`src/rtl/simplerisc_hazard_unit.sv`:
```
// rtl/simplerisc_hazard_unit.sv - SimpleRISC hazard unit: scoreboard, forwarding selects, interlock, flush, freeze
module simplerisc_hazard_unit #(
    parameter int REG_ADDR_W   = 4,
    parameter bit R0_HARDWIRED = 1'b0,
    parameter int CNT_W        = 16
) (
    input  logic                  clk,
    input  logic                  rst_n,
    input  logic                  of_valid,
    input  logic [REG_ADDR_W-1:0] of_rs1,
    input  logic [REG_ADDR_W-1:0] of_rs2,
    input  logic [REG_ADDR_W-1:0] of_rs_st,
    input  logic                  of_uses1,
    input  logic                  of_uses2,
    input  logic                  of_uses_st,
    input  logic                  of_wb,
    input  logic [REG_ADDR_W-1:0] of_rd,
    input  logic                  of_is_ld,
    input  logic                  ex_busy,
    input  logic                  branch_taken,
    output logic                  stall_front,
    output logic                  flush_front,
    output logic                  hold_ex,
    output logic [1:0]            fwd_a_sel,
    output logic [1:0]            fwd_b_sel,
    output logic [1:0]            fwd_op2_sel,
    output logic                  fwd_st_ma,
    output logic [CNT_W-1:0]      stall_cnt
);

    typedef logic [REG_ADDR_W-1:0] reg_t;

    typedef struct packed {
        logic v;
        reg_t rs1;
        reg_t rs2;
        reg_t rs_st;
        logic uses1;
        logic uses2;
        logic uses_st;
        logic wb;
        reg_t rd;
        logic is_ld;
    } ex_slot_t;

    typedef struct packed {
        logic v;
        logic wb;
        reg_t rd;
        logic is_ld;
        reg_t rs_st;
        logic uses_st;
    } ma_slot_t;

    typedef struct packed {
        logic v;
        logic wb;
        reg_t rd;
        logic is_ld;
    } rw_slot_t;

    ex_slot_t ex_q;
    ma_slot_t ma_q;
    rw_slot_t rw_q;
    ex_slot_t of_rec;

    logic busy;
    logic load_use;

    // A slot produces register r; r0 is excluded when it is hardwired to zero.
    function automatic logic hits(input logic v, input logic wb, input reg_t rd, input reg_t r);
        return v && wb && (rd == r) && !(R0_HARDWIRED && (r == '0));
    endfunction

    // Youngest producer wins; an MA load has no result yet and is never a source.
    function automatic logic [1:0] pick_src(input logic uses, input reg_t r,
                                            input ma_slot_t ma, input rw_slot_t rw);
        if (uses && hits(ma.v, ma.wb, ma.rd, r) && !ma.is_ld)
            return 2'b01;
        else if (uses && hits(rw.v, rw.wb, rw.rd, r))
            return 2'b10;
        else
            return 2'b00;
    endfunction

    assign of_rec.v       = of_valid;
    assign of_rec.rs1     = of_rs1;
    assign of_rec.rs2     = of_rs2;
    assign of_rec.rs_st   = of_rs_st;
    assign of_rec.uses1   = of_uses1;
    assign of_rec.uses2   = of_uses2;
    assign of_rec.uses_st = of_uses_st;
    assign of_rec.wb      = of_wb;
    assign of_rec.rd      = of_rd;
    assign of_rec.is_ld   = of_is_ld;

    // Gated so every output reads 0 while reset is held, even with ex_busy high.
    assign busy = rst_n && ex_busy;

    assign load_use = of_valid && ex_q.is_ld &&
                      ((of_uses1 && hits(ex_q.v, ex_q.wb, ex_q.rd, of_rs1)) ||
                       (of_uses2 && hits(ex_q.v, ex_q.wb, ex_q.rd, of_rs2)));

    assign hold_ex     = busy;
    assign flush_front = !busy && ex_q.v && branch_taken;
    assign stall_front = busy || (load_use && !flush_front);

    assign fwd_a_sel   = pick_src(ex_q.uses1,   ex_q.rs1,   ma_q, rw_q);
    assign fwd_b_sel   = pick_src(ex_q.uses2,   ex_q.rs2,   ma_q, rw_q);
    assign fwd_op2_sel = pick_src(ex_q.uses_st, ex_q.rs_st, ma_q, rw_q);

    // Store data whose producer was a load is patched in MA from the RW load result.
    assign fwd_st_ma = ma_q.v && ma_q.uses_st && rw_q.is_ld &&
                       hits(rw_q.v, rw_q.wb, rw_q.rd, ma_q.rs_st);

    always_ff @(posedge clk or negedge rst_n) begin
        if (!rst_n) begin
            ex_q      <= '0;
            ma_q      <= '0;
            rw_q      <= '0;
            stall_cnt <= '0;
        end else begin
            rw_q.v     <= ma_q.v;
            rw_q.wb    <= ma_q.wb;
            rw_q.rd    <= ma_q.rd;
            rw_q.is_ld <= ma_q.is_ld;

            if (busy) begin
                ma_q <= '0;
            end else begin
                ma_q.v       <= ex_q.v;
                ma_q.wb      <= ex_q.wb;
                ma_q.rd      <= ex_q.rd;
                ma_q.is_ld   <= ex_q.is_ld;
                ma_q.rs_st   <= ex_q.rs_st;
                ma_q.uses_st <= ex_q.uses_st;
                if (flush_front || load_use || !of_valid)
                    ex_q <= '0;
                else
                    ex_q <= of_rec;
            end

            if (stall_front && (stall_cnt != '1))
                stall_cnt <= stall_cnt + CNT_W'(1);
        end
    end

endmodule

```
`config.mk`:
```
export PLATFORM = asap7
export DESIGN_NAME = simplerisc_hazard_unit
export DESIGN_NICKNAME = d
export VERILOG_FILES = /design/src/rtl/simplerisc_hazard_unit.sv
export SDC_FILE = /design/constraint.sdc
export NUM_CORES = 1
export LEC_CHECK = 0
export ABC_AREA = 1
export BUFFER_PORTS_ARGS = -buffer_cell BUFx3_ASAP7_75t_R
export CORE_AREA = 1 1 9.1 13.3
export CORNER = TC
export CTS_BUF_LIST = BUFx16f_ASAP7_75t_R
export DETAILED_ROUTE_END_ITERATION = 6
export DIE_AREA = 0 0 10.1 14.3
export GPL_ROUTABILITY_DRIVEN = 1
export PLACE_DENSITY = 0.88
export SYNTH_ARGS = -nofsm -noshare
export SYNTH_HDL_FRONTEND = slang
export SYNTH_SLANG_ARGS = --single-unit
export TNS_END_PERCENT = 20
```
`constraint.sdc`:
```
# times in ps, capacitances in fF
create_clock -name clk -period 310 [get_ports clk]
set_clock_uncertainty 10 [all_clocks]
set_input_delay 15.5 -clock clk [delete_from_list [all_inputs] [get_ports clk]]
set_output_delay 15.5 -clock clk [all_outputs]
set_load 5 [all_outputs]
```
### Word level (Yosys, flattened, before mapping)

Cells that the tools add are included.
W data, S select, Z words.

| word-level totals | value |
|---|---|
| register bits | 57 |
| output and inout bits | 26 |

| cells by class | value |
|---|---|
| $add $sub $neg | 1 |
| reductions and logical operators | 41 |
| equality and inequality tests | 10 |
| mux-type cells | 8 |

Operator list:

| operator | count |
|---|---|
| $eq A4 B4 Y1 | 9 |
| $logic_and A1 B1 Y1 | 33 |
| $mux W22 | 1 |
| $add A16 B1 Y16 const B | 1 |
| $ne A16 B16 Y1 const B | 1 |
| $mux W12 | 1 |
| $mux W2 | 6 |
| $logic_not A1 Y1 | 4 |
| $logic_or A1 B1 Y1 | 4 |

### Longest topological paths before layout

Gate-level depths: netlist of run 1.

| depth | value |
|---|---|
| depth in word-level cells | 8 |
| mapped depth | 12 |
| gate-level depth less buffers | 9 |

### Least setup slack after synthesis of run 1

OpenSTA, ideal clock, no wires.

| timing path | value |
|---|---|
| path type | register to register |
| start | reg stall_cnt[0] |
| end | reg stall_cnt[0] |
| buffers on the path | 1 |
| clock period less this slack | 308.4 ps |
| arrival | 276.3 ps |
| setup slack | 1.6 ps |
| stages on the path, launching flop included | 10 |
| setup time | 22.1 ps |
| cells stage by stage | DFFASRHQNx1 -> NOR2x2 -> NAND3x2 -> NOR3x2 -> NAND2x2 -> NOR2x2 -> NAND3x1 -> BUFx6f -> AOI21x1 -> NOR2x2 |

| between the ends | value |
|---|---|
| longest elaborated chain between the ends | 2 |
| elaborated cells on any way between the ends | 3 |

Ends and longest elaborated chain:

| element | line | RTL |
|---|---|---|
| start: declaration | 28 | `output logic [CNT_W-1:0] stall_cnt` |
| start signal: assignment | 144 | `stall_cnt <= stall_cnt + CNT_W'(1);` |
| branches (longest 2 deep; another with $add A16 B1 Y16) | - |  |

Several ways; the timed one is not identified.
A chain may end at the register's enable or synchronous reset.

### Worst setup path in the final report of run 1

| timing path | value |
|---|---|
| start | reg ex_q[3] (netlist bit) |
| end | out stall_front |

| between the ends | value |
|---|---|
| longest elaborated chain between the ends | 7 |
| elaborated cells on any way between the ends | 10 |

Ends and longest elaborated chain:

| element | line | RTL |
|---|---|---|
| start: declaration | 62 | `ex_slot_t ex_q;` |
| start signal: assignment | 140 | `ex_q <= of_rec;` |
| $eq A4 B4 Y1 | 72 | `return v && wb && (rd == r) && !(R0_HARDWIRED && (r == '0));` |
| $logic_and A1 B1 Y1 | 72 |  |
| $logic_and A1 B1 Y1 (on tied branches) | 101, 102 |  |
| $logic_or A1 B1 Y1 (*) | 101 | `((of_uses1 && hits(ex_q.v, ex_q.wb, ex_q.rd, of_rs1)) \|\|` |
| $logic_and A1 B1 Y1 (*) | 100 | `assign load_use = of_valid && ex_q.is_ld &&` |
| $logic_and A1 B1 Y1 (*) | 106 | `assign stall_front = busy \|\| (load_use && !flush_front);` |
| $logic_or A1 B1 Y1 (*) | 106 |  |
| end: declaration | 21 | `output logic stall_front,` |

Every way passes the cells marked *; elsewhere a longest branch is shown, timed or not.

==> metrics.txt, run 1 <==
Required @ worst endpoint=between 200 and 300 ps; Overflow after GRT=0; Crit Path Class=flip-flop to output port; Initial Util=0.520; GR Util All Layers=0.0883; minimum clock period=306 ps; clk buf depth=2; CTS root buf=BUFx16f; H-tree lvl count=3; DPL Wire Length=718 um; commonest non-fill, non-tap cells in the layout=67 x BUFx3, 57 x DFFASRHQNx1, 57 x TIEHIx1; WHS Path Cells=3; FP Rows=45; HP Class=input pin to flip-flop; I/O pins=between 50 and 60; register area=approximately 22 um2; routed wl M4=91 um; # Max-Cap Violations=0; yosys warns=1; routability cong.=0.543; Slew Limit Fails=0; Slowest cell on crit path=DFFASRHQNx1; vias per std cell=slightly below 6; area share of the largest cell type after synthesis=0.425; M2 Usage GRT=0.160; Routed M3 length=around 580 um; proportion of layout cells with a drive suffix above 1=0.405; GR Layer Usage M4=0.0339; routed length per instance=1.72 um; crit-path max FO=4; Pwr Total=approximately 0.9 mW; Layout area overhead=31.3%; Residual DRC=0; final hold vios=0; total die area=144 um2; crit path DAT=roughly 280 ps; status=completed; flops & latches, synth=57; Netlist cell types=33; DP Area=roughly 60 um2; clock-pin slew on the worst setup and hold paths=10 ps; leading cell type in the layout, fill and taps excluded=BUFx3; Final Instance Area=approximately 67 um2; startpoint types=flip-flop; routed via count=3414; RSZ-0062 raised after global routing=yes; Routed WL=approximately 1.0 mm; GR Util M3=0.206; Seq/Total Area, Yosys=0.425; final net count=513; largest net degree at the start of global routing=64; drt first pass iters=3; CP peak stage delay=approximately 77 ps; Port Buffers=51; Mapped Area=50.8 um2; Max Clk Rate=3270 MHz; crit share post-route=0.988; diode count=0; Top Usage Layer GRT=M3; Critical Path Sink Type=output port; first-pass GRT wire length=roughly 1.6 mm; starting DRC count in detailed routing=70; CP cell instances=XNOR2x1 > NOR2x1 > NAND3x1 > AOI21x1 > OAI21x1 > BUFx6f > INVx8 > BUFx3; vias in the first global route=roughly 3400; setup TNS=0 ps; core area=a little under 100 um2; CTS sink count=57; Yosys top cell by area=DFFASRHQNx1; Die H=~14 um; Setup Viol. Count Final=0; Die X=approximately 10 um; Slew Limit Headroom=0.400; maximum vdd drop=4.32 mV; mean post-synth cell area=approximately 0.16 um2; top area cells in the synthesized netlist=DFFASRHQNx1 43%, XOR2x2 7.9%, NOR2x1 7.7%, NOR2x2 4.0%, AO21x1 4.0%; area taken by multi-input logic gates=25.4 um2; Skew-Pair Late Insertion Delay=about 47 ps; Worst R2R Path Depth=10; power density over cell area=13400 mW/mm2; Synth Instances=322; Pleak=around 50 nW; CTS tree=done; fill cell count=~410; slew at the pin with the worst max-slew slack=slightly below 200 ps; M2 Wirelength=302 um; Post-DRT Antenna Nets=0; CTS Buf Count=9
-- metrics by stage --
step / instances / hold WS (ps) / utilization / setup WS (ps)
floorplan: 378 / -15.7 / - / 1.61
detailed placement: 521 / 28.1 / 0.611 / -11.1
finish: 581 / 0.326 / 0.682 / 3.75
CTS: 579 / 0.0956 / 0.679 / 0.315
global route: 581 / 0.177 / 0.682 / -2.39
global placement: 521 / 27.8 / 0.611 / -2.34
-- final cells by class --
class	count	area share
Multi-Input combinational cell	213	0.380
Sequential cell	57	0.324
Timing Repair Buffer	111	0.142
Clock buffer	9	0.0433
Tap cell	90	0.0393
Tie cell	57	0.0374
Inverter	38	0.0280
Clock inverter	6	0.00524
-- routing by layer --
layer / up-vias / part of all wire
M7: - / 0
M6: 0 / 0
M5: 0 / 0.022
M4: 22 / 0.091
M3: 199 / 0.58
M2: 1900 / 0.30
M1: 1293 / -
-- cell usage after synthesis (all sizes together) --
| cell | n |
|---|---|
| XNOR2 | 11 |
| AND3 | 10 |
| AND4 | 1 |
| TIEHI | 1 |
| AND2 | 7 |
| DFFASRHQN | 57 |
| NAND3 | 5 |
| OR4 | 4 |
| OAI21 | 12 |
| NAND2 | 14 |
| XOR2 | 25 |
| OR3 | 3 |
| AOI22 | 3 |
| NOR3 | 14 |
| OA21 | 5 |
| BUF | 13 |
| AO21 | 23 |
| INV | 38 |
| NOR2 | 59 |
| OA22 | 1 |
| AOI21 | 13 |
| AND5 | 3 |
-- flip-flops by register name (all words and copies together), names as in the netlist --
| signal | count |
|---|---|
| rw_q | 7 |
| stall_cnt | 16 |
| ex_q | 22 |
| ma_q | 12 |
-- worst max-delay path: cells and delay by family (launching register included) --
| kind | cells | cell delay (ps) |
|---|---|---|
| AOI/OAI and AO/OA | 2 | 29 |
| buffers and inverters | 3 | 53 |
| DFF | 1 | 77 |
| and+or+nand+nor | 2 | 38 |
| xor gates and xnor gates | 1 | 34 |
-- kinds of logic (layout without fill, tap and decap cells) --
kind of cell,after synthesis,after routing,synth area share
flip-flops,57,57,0.425
XOR/XNOR,36,36,0.114
AO/OA/AOI/OAI,57,57,0.119
other,1,57,0.000861
AND/OR/NAND/NOR,120,120,0.267
buffers and inverters,51,164,0.0741
-- where the power goes --
part | internal, mW | switching [mW]
logic | 0.156 | 0.184
registers | 0.209 | 0.0375
clock network | 0.203 | 0.101
total | 0.568 | 0.322
-- path summary, 6_finish.rpt --
path,from,end,slack (ps)
max,ex_q[3],stall_front,4
min,of_rs2[3],ex_q[16],0.3
max reg2reg,ex_q[4],stall_cnt[10],6
min reg2reg,ma_q[10],rw_q[5],38
max in group asynchronous,rst_n,stall_cnt[1],217
min in group asynchronous,rst_n,stall_cnt[10],20
-- what timing repair did --
action	CTS	global route
hold buffers	38	0
pin swaps	2	6
endpoints found under the setup margin	13	17
endpoints found under the hold margin	25	0
gates resized for setup	1	3
setup buffers	4	2
gates cloned	1	0
No activity file was read; power rests on OpenSTA's default activity.
==> run 2: changes to the inputs <==
--- a/config.mk
+++ b/config.mk
@@ -7,13 +7,16 @@
 export LEC_CHECK = 0
 export ABC_AREA = 1
 export BUFFER_PORTS_ARGS = -buffer_cell BUFx3_ASAP7_75t_R
-export CORE_AREA = 1 1 9.1 13.3
+export CELL_PAD_IN_SITES_DETAIL_PLACEMENT = 1
+export CELL_PAD_IN_SITES_GLOBAL_PLACEMENT = 2
+export CORE_AREA = 1 1 9.9 14.5
 export CORNER = TC
 export CTS_BUF_LIST = BUFx16f_ASAP7_75t_R
 export DETAILED_ROUTE_END_ITERATION = 6
-export DIE_AREA = 0 0 10.1 14.3
+export DIE_AREA = 0 0 10.9 15.5
 export GPL_ROUTABILITY_DRIVEN = 1
-export PLACE_DENSITY = 0.88
+export PLACE_DENSITY = 0.95
+export RECOVER_POWER = 100
 export SYNTH_ARGS = -nofsm -noshare
 export SYNTH_HDL_FRONTEND = slang
 export SYNTH_SLANG_ARGS = --single-unit
==> constraint.sdc (replaced) <==
# times in ps, capacitances in fF
create_clock -name clk -period 390 [get_ports clk]
set_clock_uncertainty 10 [all_clocks]
set_input_delay 19.5 -clock clk [delete_from_list [all_inputs] [get_ports clk]]
set_output_delay 19.5 -clock clk [all_outputs]
set_load 5 [all_outputs]
==> run 2 against run 1 <==
Utilization shrank 13 points. Setup slack improved by 25 ps. Highest routed layer unchanged. Flip-flop and latch count unchanged. The flow now finishes with violations (negative hold slack).
==> metrics.txt, run 2 (same netlist as run 1, synthesis figures left out) <==
routed wl M4=64 um (was 91 um); slew at the pin with the worst max-slew slack=273 ps (was 192 ps); Top Registers=ex_q (22), stall_cnt (16), ma_q (12) (unchanged); GR Util All Layers=0.0782 (was 0.0883); R2R setup slack=29 ps (was 6 ps); core area=117 um2 (was 97.8 um2); routed via count=3249 (was 3414); Overflow after GRT=0 (unchanged); Top Metal Used=M5 (unchanged); routed length per instance=1.84 um (was 1.72 um); Initial Util=0.434 (was 0.520); RR Endpoint=stall_cnt[0] (was stall_cnt[10]); Crit Path Class=flip-flop to flip-flop (was flip-flop to output port); startpoint types=flip-flop (unchanged); # Max-Cap Violations=0 (unchanged); Setup Viol. Count Final=0 (unchanged); Post-DRT Antenna Nets=0 (unchanged); Biggest register=ex_q (unchanged); M2 Wirelength=333 um (was 302 um); CTS tree=done (unchanged); CTS resizes=0 (was 1); commonest non-fill, non-tap cells in the layout=59 x BUFx2, 57 x DFFASRHQNx1, 57 x TIEHIx1 (was 67 x BUFx3, 57 x DFFASRHQNx1, 57 x TIEHIx1); Die H=15.5 um (was 14.3 um); Routed M3 length=625 um (was 583 um); clk buf depth=2 (unchanged); leading cell type in the layout, fill and taps excluded=BUFx2 (was BUFx3); power density over cell area=11100 mW/mm2 (was 13400 mW/mm2); largest net degree at the start of global routing=64 (unchanged); Final Core Density=0.555 (was 0.682); Max Clk Rate=between 2000 and 3000 MHz; status=finished, violations left (was completed); Layout area overhead=28.0% (was 31.3%); Pleak=44.9 nW (was 49.7 nW); Worst R2R Path Depth=8 (was 10); Routed WL=1.05 mm (was 1.00 mm); crit share post-route=0.926; Post-CTS Hold Buffers=32 (was 38); final net count=491 (was 513); proportion of layout cells with a drive suffix above 1=0.366 (was 0.405); FP Rows=49 (was 45); Slew Limit Headroom=0.148 (was 0.400); max reg flops=22 (unchanged); CTS root buf=BUFx16f (unchanged); DPL Wire Length=753 um (was 718 um); crit path to=stall_cnt[0] (was stall_front); diode count=0 (unchanged); Slowest cell on crit path=DFFASRHQNx1 (unchanged); Skew-Pair Late Insertion Delay=50 ps (was 47 ps); Required @ worst endpoint=407 ps (was 285 ps); vias per std cell=5.72 (was 5.88); maximum vdd drop=3.38 mV (was 4.32 mV); vias in the first global route=3343 (was 3384); RSZ-0062 raised after global routing=no (was yes); HP Class=input pin to flip-flop (unchanged); CTS sink count=57 (unchanged); crit-path max FO=13 (was 4); Residual DRC=0 (unchanged); Slew Limit Fails=0 (unchanged); starting DRC count in detailed routing=59 (was 70); setup TNS=0 ps (unchanged); drt first pass iters=3 (unchanged); final hold vios=1 (was 0); I/O pins=52 (unchanged); minimum clock period=~360 ps; failing checks=negative hold slack; CTS Buf Count=9 (unchanged); setup bufs post-CTS=0 (was 4); worst setup path start=ex_q[3] (unchanged); CP peak stage delay=82 ps (was 77 ps); dpl cells=519 (was 521); total die area=169 um2 (was 144 um2); hold slack=-0.0814 ps (was 0.326 ps); clock-pin slew on the worst setup and hold paths=11 ps (was 10 ps); CP cell instances=XNOR2x1 > NOR2x1 > NAND3x1 > AOI21x1 > OAI21x1 > BUFx2 > NOR3x1 > NOR2x2 (was XNOR2x1 > NOR2x1 > NAND3x1 > AOI21x1 > OAI21x1 > BUFx6f > INVx8 > BUFx3); routability cong.=0.509 (was 0.543); H-tree lvl count=3 (unchanged); Critical Path Sink Type=flip-flop (was output port); Post-Layout Cell Count=568 (was 581); first-pass GRT wire length=1.66 mm (was 1.60 mm); crit path DAT=378 ps (was 281 ps); Die X=10.9 um (was 10.1 um); Port Buffers=51 (unchanged); reg2reg start=ex_q[3] (was ex_q[4])
==> run 2: cell types whose count changed in the layout (fill, tap and decap cells not counted), sizes merged <==
cell / change
BUF: -22
INV: -1
CKINVDC: +2
==> run 2: worst max-delay path, delay by kind of cell (launching register included) <==
kind,cells,cell delay [ps]
simple gates,4,93
flops,1,82
buf+inv,1,64
compound gates,2,48
xor+xnor,1,35
==> run 2: per-stage QoR <==
| stage | setup slack, ps | instance area, um2 | power, mW | hold WS (ps) |
|---|---|---|---|---|
| floorplan | 81.6 | 53.2 | 0.402 | -11.7 |
| global placement | 55.2 | 59.1 | 0.447 | 31.8 |
| detailed placement | 46.5 | 59.1 | 0.451 | 32.0 |
| global route | 20.0 | 65.0 | 0.739 | 0.206 |
| CTS | 44.6 | 65.5 | 0.729 | 1.00 |
| finish | 29.0 | 65.0 | 0.719 | -0.0814 |
==> run 2: report_power, final <==
part	switching, mW	leakage, nW	internal, mW
sequential	0.0301	9.37	0.166
combinational	0.141	30.0	0.109
clock	0.102	5.56	0.170
total	0.274	44.9	0.445
==> run 2: how the worst min path moves through the flow <==
stage / from / end / slack (ps) / depth (start not counted)
floorplan: rst_n / ex_q[0] / -12 / 0
global placement: of_rd[3] / ex_q[4] / 32 / 2
detailed placement: of_rd[0] / ex_q[1] / 32 / 2
CTS: of_uses1 / ex_q[8] / 1 / 3
global route: of_rs2[1] / ex_q[14] / 0.2 / 3
finish: of_uses2 / ex_q[7] / -0.08 / 3
==> run 2: routing by layer <==
| metal | GRT usage | vias to the layer above |
|---|---|---|
| M1 | - | 1250 |
| M7 | 0 | - |
| M3 | 0.192 | 123 |
| M5 | 0.0229 | 0 |
| M2 | 0.132 | 1846 |
| M4 | 0.0272 | 30 |
| M6 | 0 | 0 |
==> run 2: area by class of cell <==
| type | count | area (um2) |
|---|---|---|
| inverters | 38 | 1.78 |
| clock buffers | 9 | 2.89 |
| clock inverters | 7 | 1.18 |
| flip-flops and latches | 57 | 21.6 |
| tie cells | 57 | 2.49 |
| well taps | 98 | 2.86 |
| fillers | 805 | 52.2 |
| repair buffers | 89 | 6.93 |
| multi-input cells | 213 | 25.3 |
==> run 3: changes to the inputs <==
--- a/config.mk
+++ b/config.mk
@@ -9,14 +9,15 @@
 export BUFFER_PORTS_ARGS = -buffer_cell BUFx3_ASAP7_75t_R
 export CELL_PAD_IN_SITES_DETAIL_PLACEMENT = 1
 export CELL_PAD_IN_SITES_GLOBAL_PLACEMENT = 2
-export CORE_AREA = 1 1 9.9 14.5
+export CORE_AREA = 1 1 9.8 14.4
 export CORNER = TC
-export CTS_BUF_LIST = BUFx16f_ASAP7_75t_R
+export CTS_BUF_LIST = BUFx8_ASAP7_75t_R
 export DETAILED_ROUTE_END_ITERATION = 6
-export DIE_AREA = 0 0 10.9 15.5
+export DIE_AREA = 0 0 10.8 15.4
 export GPL_ROUTABILITY_DRIVEN = 1
 export PLACE_DENSITY = 0.95
 export RECOVER_POWER = 100
+export REMOVE_ABC_BUFFERS = 1
 export SYNTH_ARGS = -nofsm -noshare
 export SYNTH_HDL_FRONTEND = slang
 export SYNTH_SLANG_ARGS = --single-unit
==> run 3 against run 2 <==
The run now ends clean. Flip-flop and latch count unchanged. Via count is 1.1% higher. Critical endpoint is now ex_q[7]. Non-clock buffer count rose by 14. Wire length fell by 2.0%. Highest routed layer unchanged. Final area decreased by 1.1%.
==> metrics.txt, run 3 (same netlist as run 1, synthesis figures left out) <==
setup bufs post-CTS=0 (unchanged); starting DRC count in detailed routing=56 (was 59); largest net degree at the start of global routing=64 (unchanged); Skew-Pair Late Insertion Delay=52 ps (was 50 ps); Top Metal Used=M5 (unchanged); # Max-Cap Violations=0 (unchanged); max reg flops=22 (unchanged); power density over cell area=9610 mW/mm2 (was 11100 mW/mm2); Power Internal=0.383 mW (was 0.445 mW); setup TNS=0 ps (unchanged); crit-path max FO=12 (was 13); Switching Share=0.380 (was 0.381); HP Class=input pin to flip-flop (unchanged); FP Rows=49 (unchanged); Crit Path Class=flip-flop to flip-flop (unchanged); slew at the pin with the worst max-slew slack=270 ps (was 273 ps); CP peak stage delay=82 ps (about the same); clock-pin slew on the worst setup and hold paths=14 ps (was 11 ps); drt first pass iters=3 (unchanged); status=completed (was finished, violations left); proportion of layout cells with a drive suffix above 1=0.383 (was 0.366); DPL Wire Length=744 um (was 753 um); Slowest cell on crit path=DFFASRHQNx1 (unchanged); Top Registers=ex_q (22), stall_cnt (16), ma_q (12) (unchanged); switching power=0.234 mW (was 0.274 mW); CP cell instances=XNOR2x1 > NOR2x1 > NAND3x1 > AND2x2 > OAI21x1 > NOR2x1 > BUFx2 > AO21x1 > BUFx2 (was XNOR2x1 > NOR2x1 > NAND3x1 > AOI21x1 > OAI21x1 > BUFx2 > NOR3x1 > NOR2x2); register area=21.6 um2 (unchanged); Residual DRC=0 (unchanged); Initial Util=0.439 (was 0.434); buffers and inverters on the worst path=2 (was 1); core area=116 um2 (was 117 um2); CTS sink count=57 (unchanged); Required @ worst endpoint=415 ps (was 407 ps); vias per std cell=5.66 (was 5.72); startpoint types=flip-flop (unchanged); Final Instance Area=64.3 um2 (was 65.0 um2); leading cell type in the layout, fill and taps excluded=BUFx2 (unchanged); M2 Wirelength=316 um (was 333 um); Layout area overhead=26.5% (was 28.0%); Port Buffers=51 (unchanged); GR Util All Layers=0.0791 (was 0.0782); fill cell count=810 (was 805); Critical Path Sink Type=flip-flop (unchanged); Die H=15.4 um (was 15.5 um); routed length per instance=1.77 um (was 1.84 um); commonest non-fill, non-tap cells in the layout=71 x BUFx2, 57 x DFFASRHQNx1, 57 x TIEHIx1 (was 59 x BUFx2, 57 x DFFASRHQNx1, 57 x TIEHIx1); H-tree lvl count=3 (unchanged); diode count=0 (unchanged); RSZ-0062 raised after global routing=no (unchanged); Comb pwr share=0.406 (was 0.349); Pleak=43.5 nW (was 44.9 nW); Post-DRT Antenna Nets=0 (unchanged); Routed WL=1.03 mm (was 1.05 mm); routed via count=3286 (was 3249); CTS root buf=BUFx8 (was BUFx16f); Setup Viol. Count Final=0 (unchanged); sequential power share=0.318 (was 0.273); Slew Limit Headroom=0.155 (was 0.148); Max Clk Rate=2800 MHz (was 2770 MHz); crit share post-route=0.916 (was 0.926); routed wl M4=75 um (was 64 um); Clk pwr share=0.276 (was 0.379); Slew Limit Fails=0 (unchanged); CTS Buf Count=9 (unchanged); minimum clock period=357 ps (was 361 ps); final net count=505 (was 491); Overflow after GRT=0 (unchanged); area taken by multi-input logic gates=25.3 um2 (unchanged); I/O pins=52 (unchanged); first-pass GRT wire length=1.63 mm (was 1.66 mm); hold slack=10.7 ps (was -0.0814 ps); Routed M3 length=611 um (was 625 um); maximum vdd drop=2.78 mV (was 3.38 mV); clk buf depth=2 (unchanged); crit path DAT=382 ps (was 378 ps); routability cong.=0.503 (was 0.509); total die area=166 um2 (was 169 um2); DP Area=59.0 um2 (was 59.1 um2); Die X=10.8 um (was 10.9 um); final hold vios=0 (was 1); vias in the first global route=3340 (was 3343); kind of cell adding the most delay to the critical path=simple AND/OR/NAND/NOR gates (unchanged); CTS tree=done (unchanged); Biggest register=ex_q (unchanged)
run 3: metal layers:
layer  vias up  global-route usage
M1        1278                   -
M2        1847               0.142
M3         133               0.188
M4          28              0.0260
M5           0              0.0218
M6           0                   0
M7           -                   0
run 3: cell type report:
class	count	area share
multi-input combinational	213	0.393
inverter	38	0.0277
timing repair buffer	103	0.124
clock inverter	3	0.00295
tie	57	0.0388
clock buffer	12	0.0327
sequential	57	0.336
tap	98	0.0445
run 3: worst min-delay path, cell delays in order:
cell,delay [ps]
BUFx2,15
BUFx3,16
BUFx2,17
AO21x1,19
run 3: per-stage QoR:
stage               worst slack [ps]  utilization  cells  power, mW
floorplan                       16.3            -    365      0.397
global placement                51.1        0.510    518      0.445
detailed placement              46.8        0.510    518      0.450
CTS                             46.2        0.560    581      0.629
global route                    23.6        0.555    581      0.639
finish                          32.7        0.555    581      0.617
run 3: power by group through the flow:
stage	Clock [mW]	Sequential [mW]	Combinational (mW)
after floorplan	0	0.197	0.200
after global placement	0	0.200	0.245
after detailed placement	0	0.201	0.249
after CTS	0.173	0.198	0.258
after global routing	0.179	0.199	0.262
final	0.170	0.197	0.250
run 3: timing repair:
action / in CTS / in global routing
hold buffers: 48 / 0
resized for setup: 0 / 0
endpoints found under the hold margin: 21 / 0
run 3: worst paths after layout:
kind | startpoint | end | slack [ps] | cells past startpoint
worst max register to register | ex_q[3] | ex_q[7] | 33 | 9
worst min register to register | ma_q[10] | rw_q[5] | 38 | 1
min in group asynchronous | rst_n | stall_cnt[11] | 32 | 2
worst min-delay path | of_rd[2] | ex_q[3] | 11 | 4
worst max-delay path | ex_q[3] | ex_q[7] | 33 | 9
max in group asynchronous | rst_n | ex_q[0] | 281 | 2
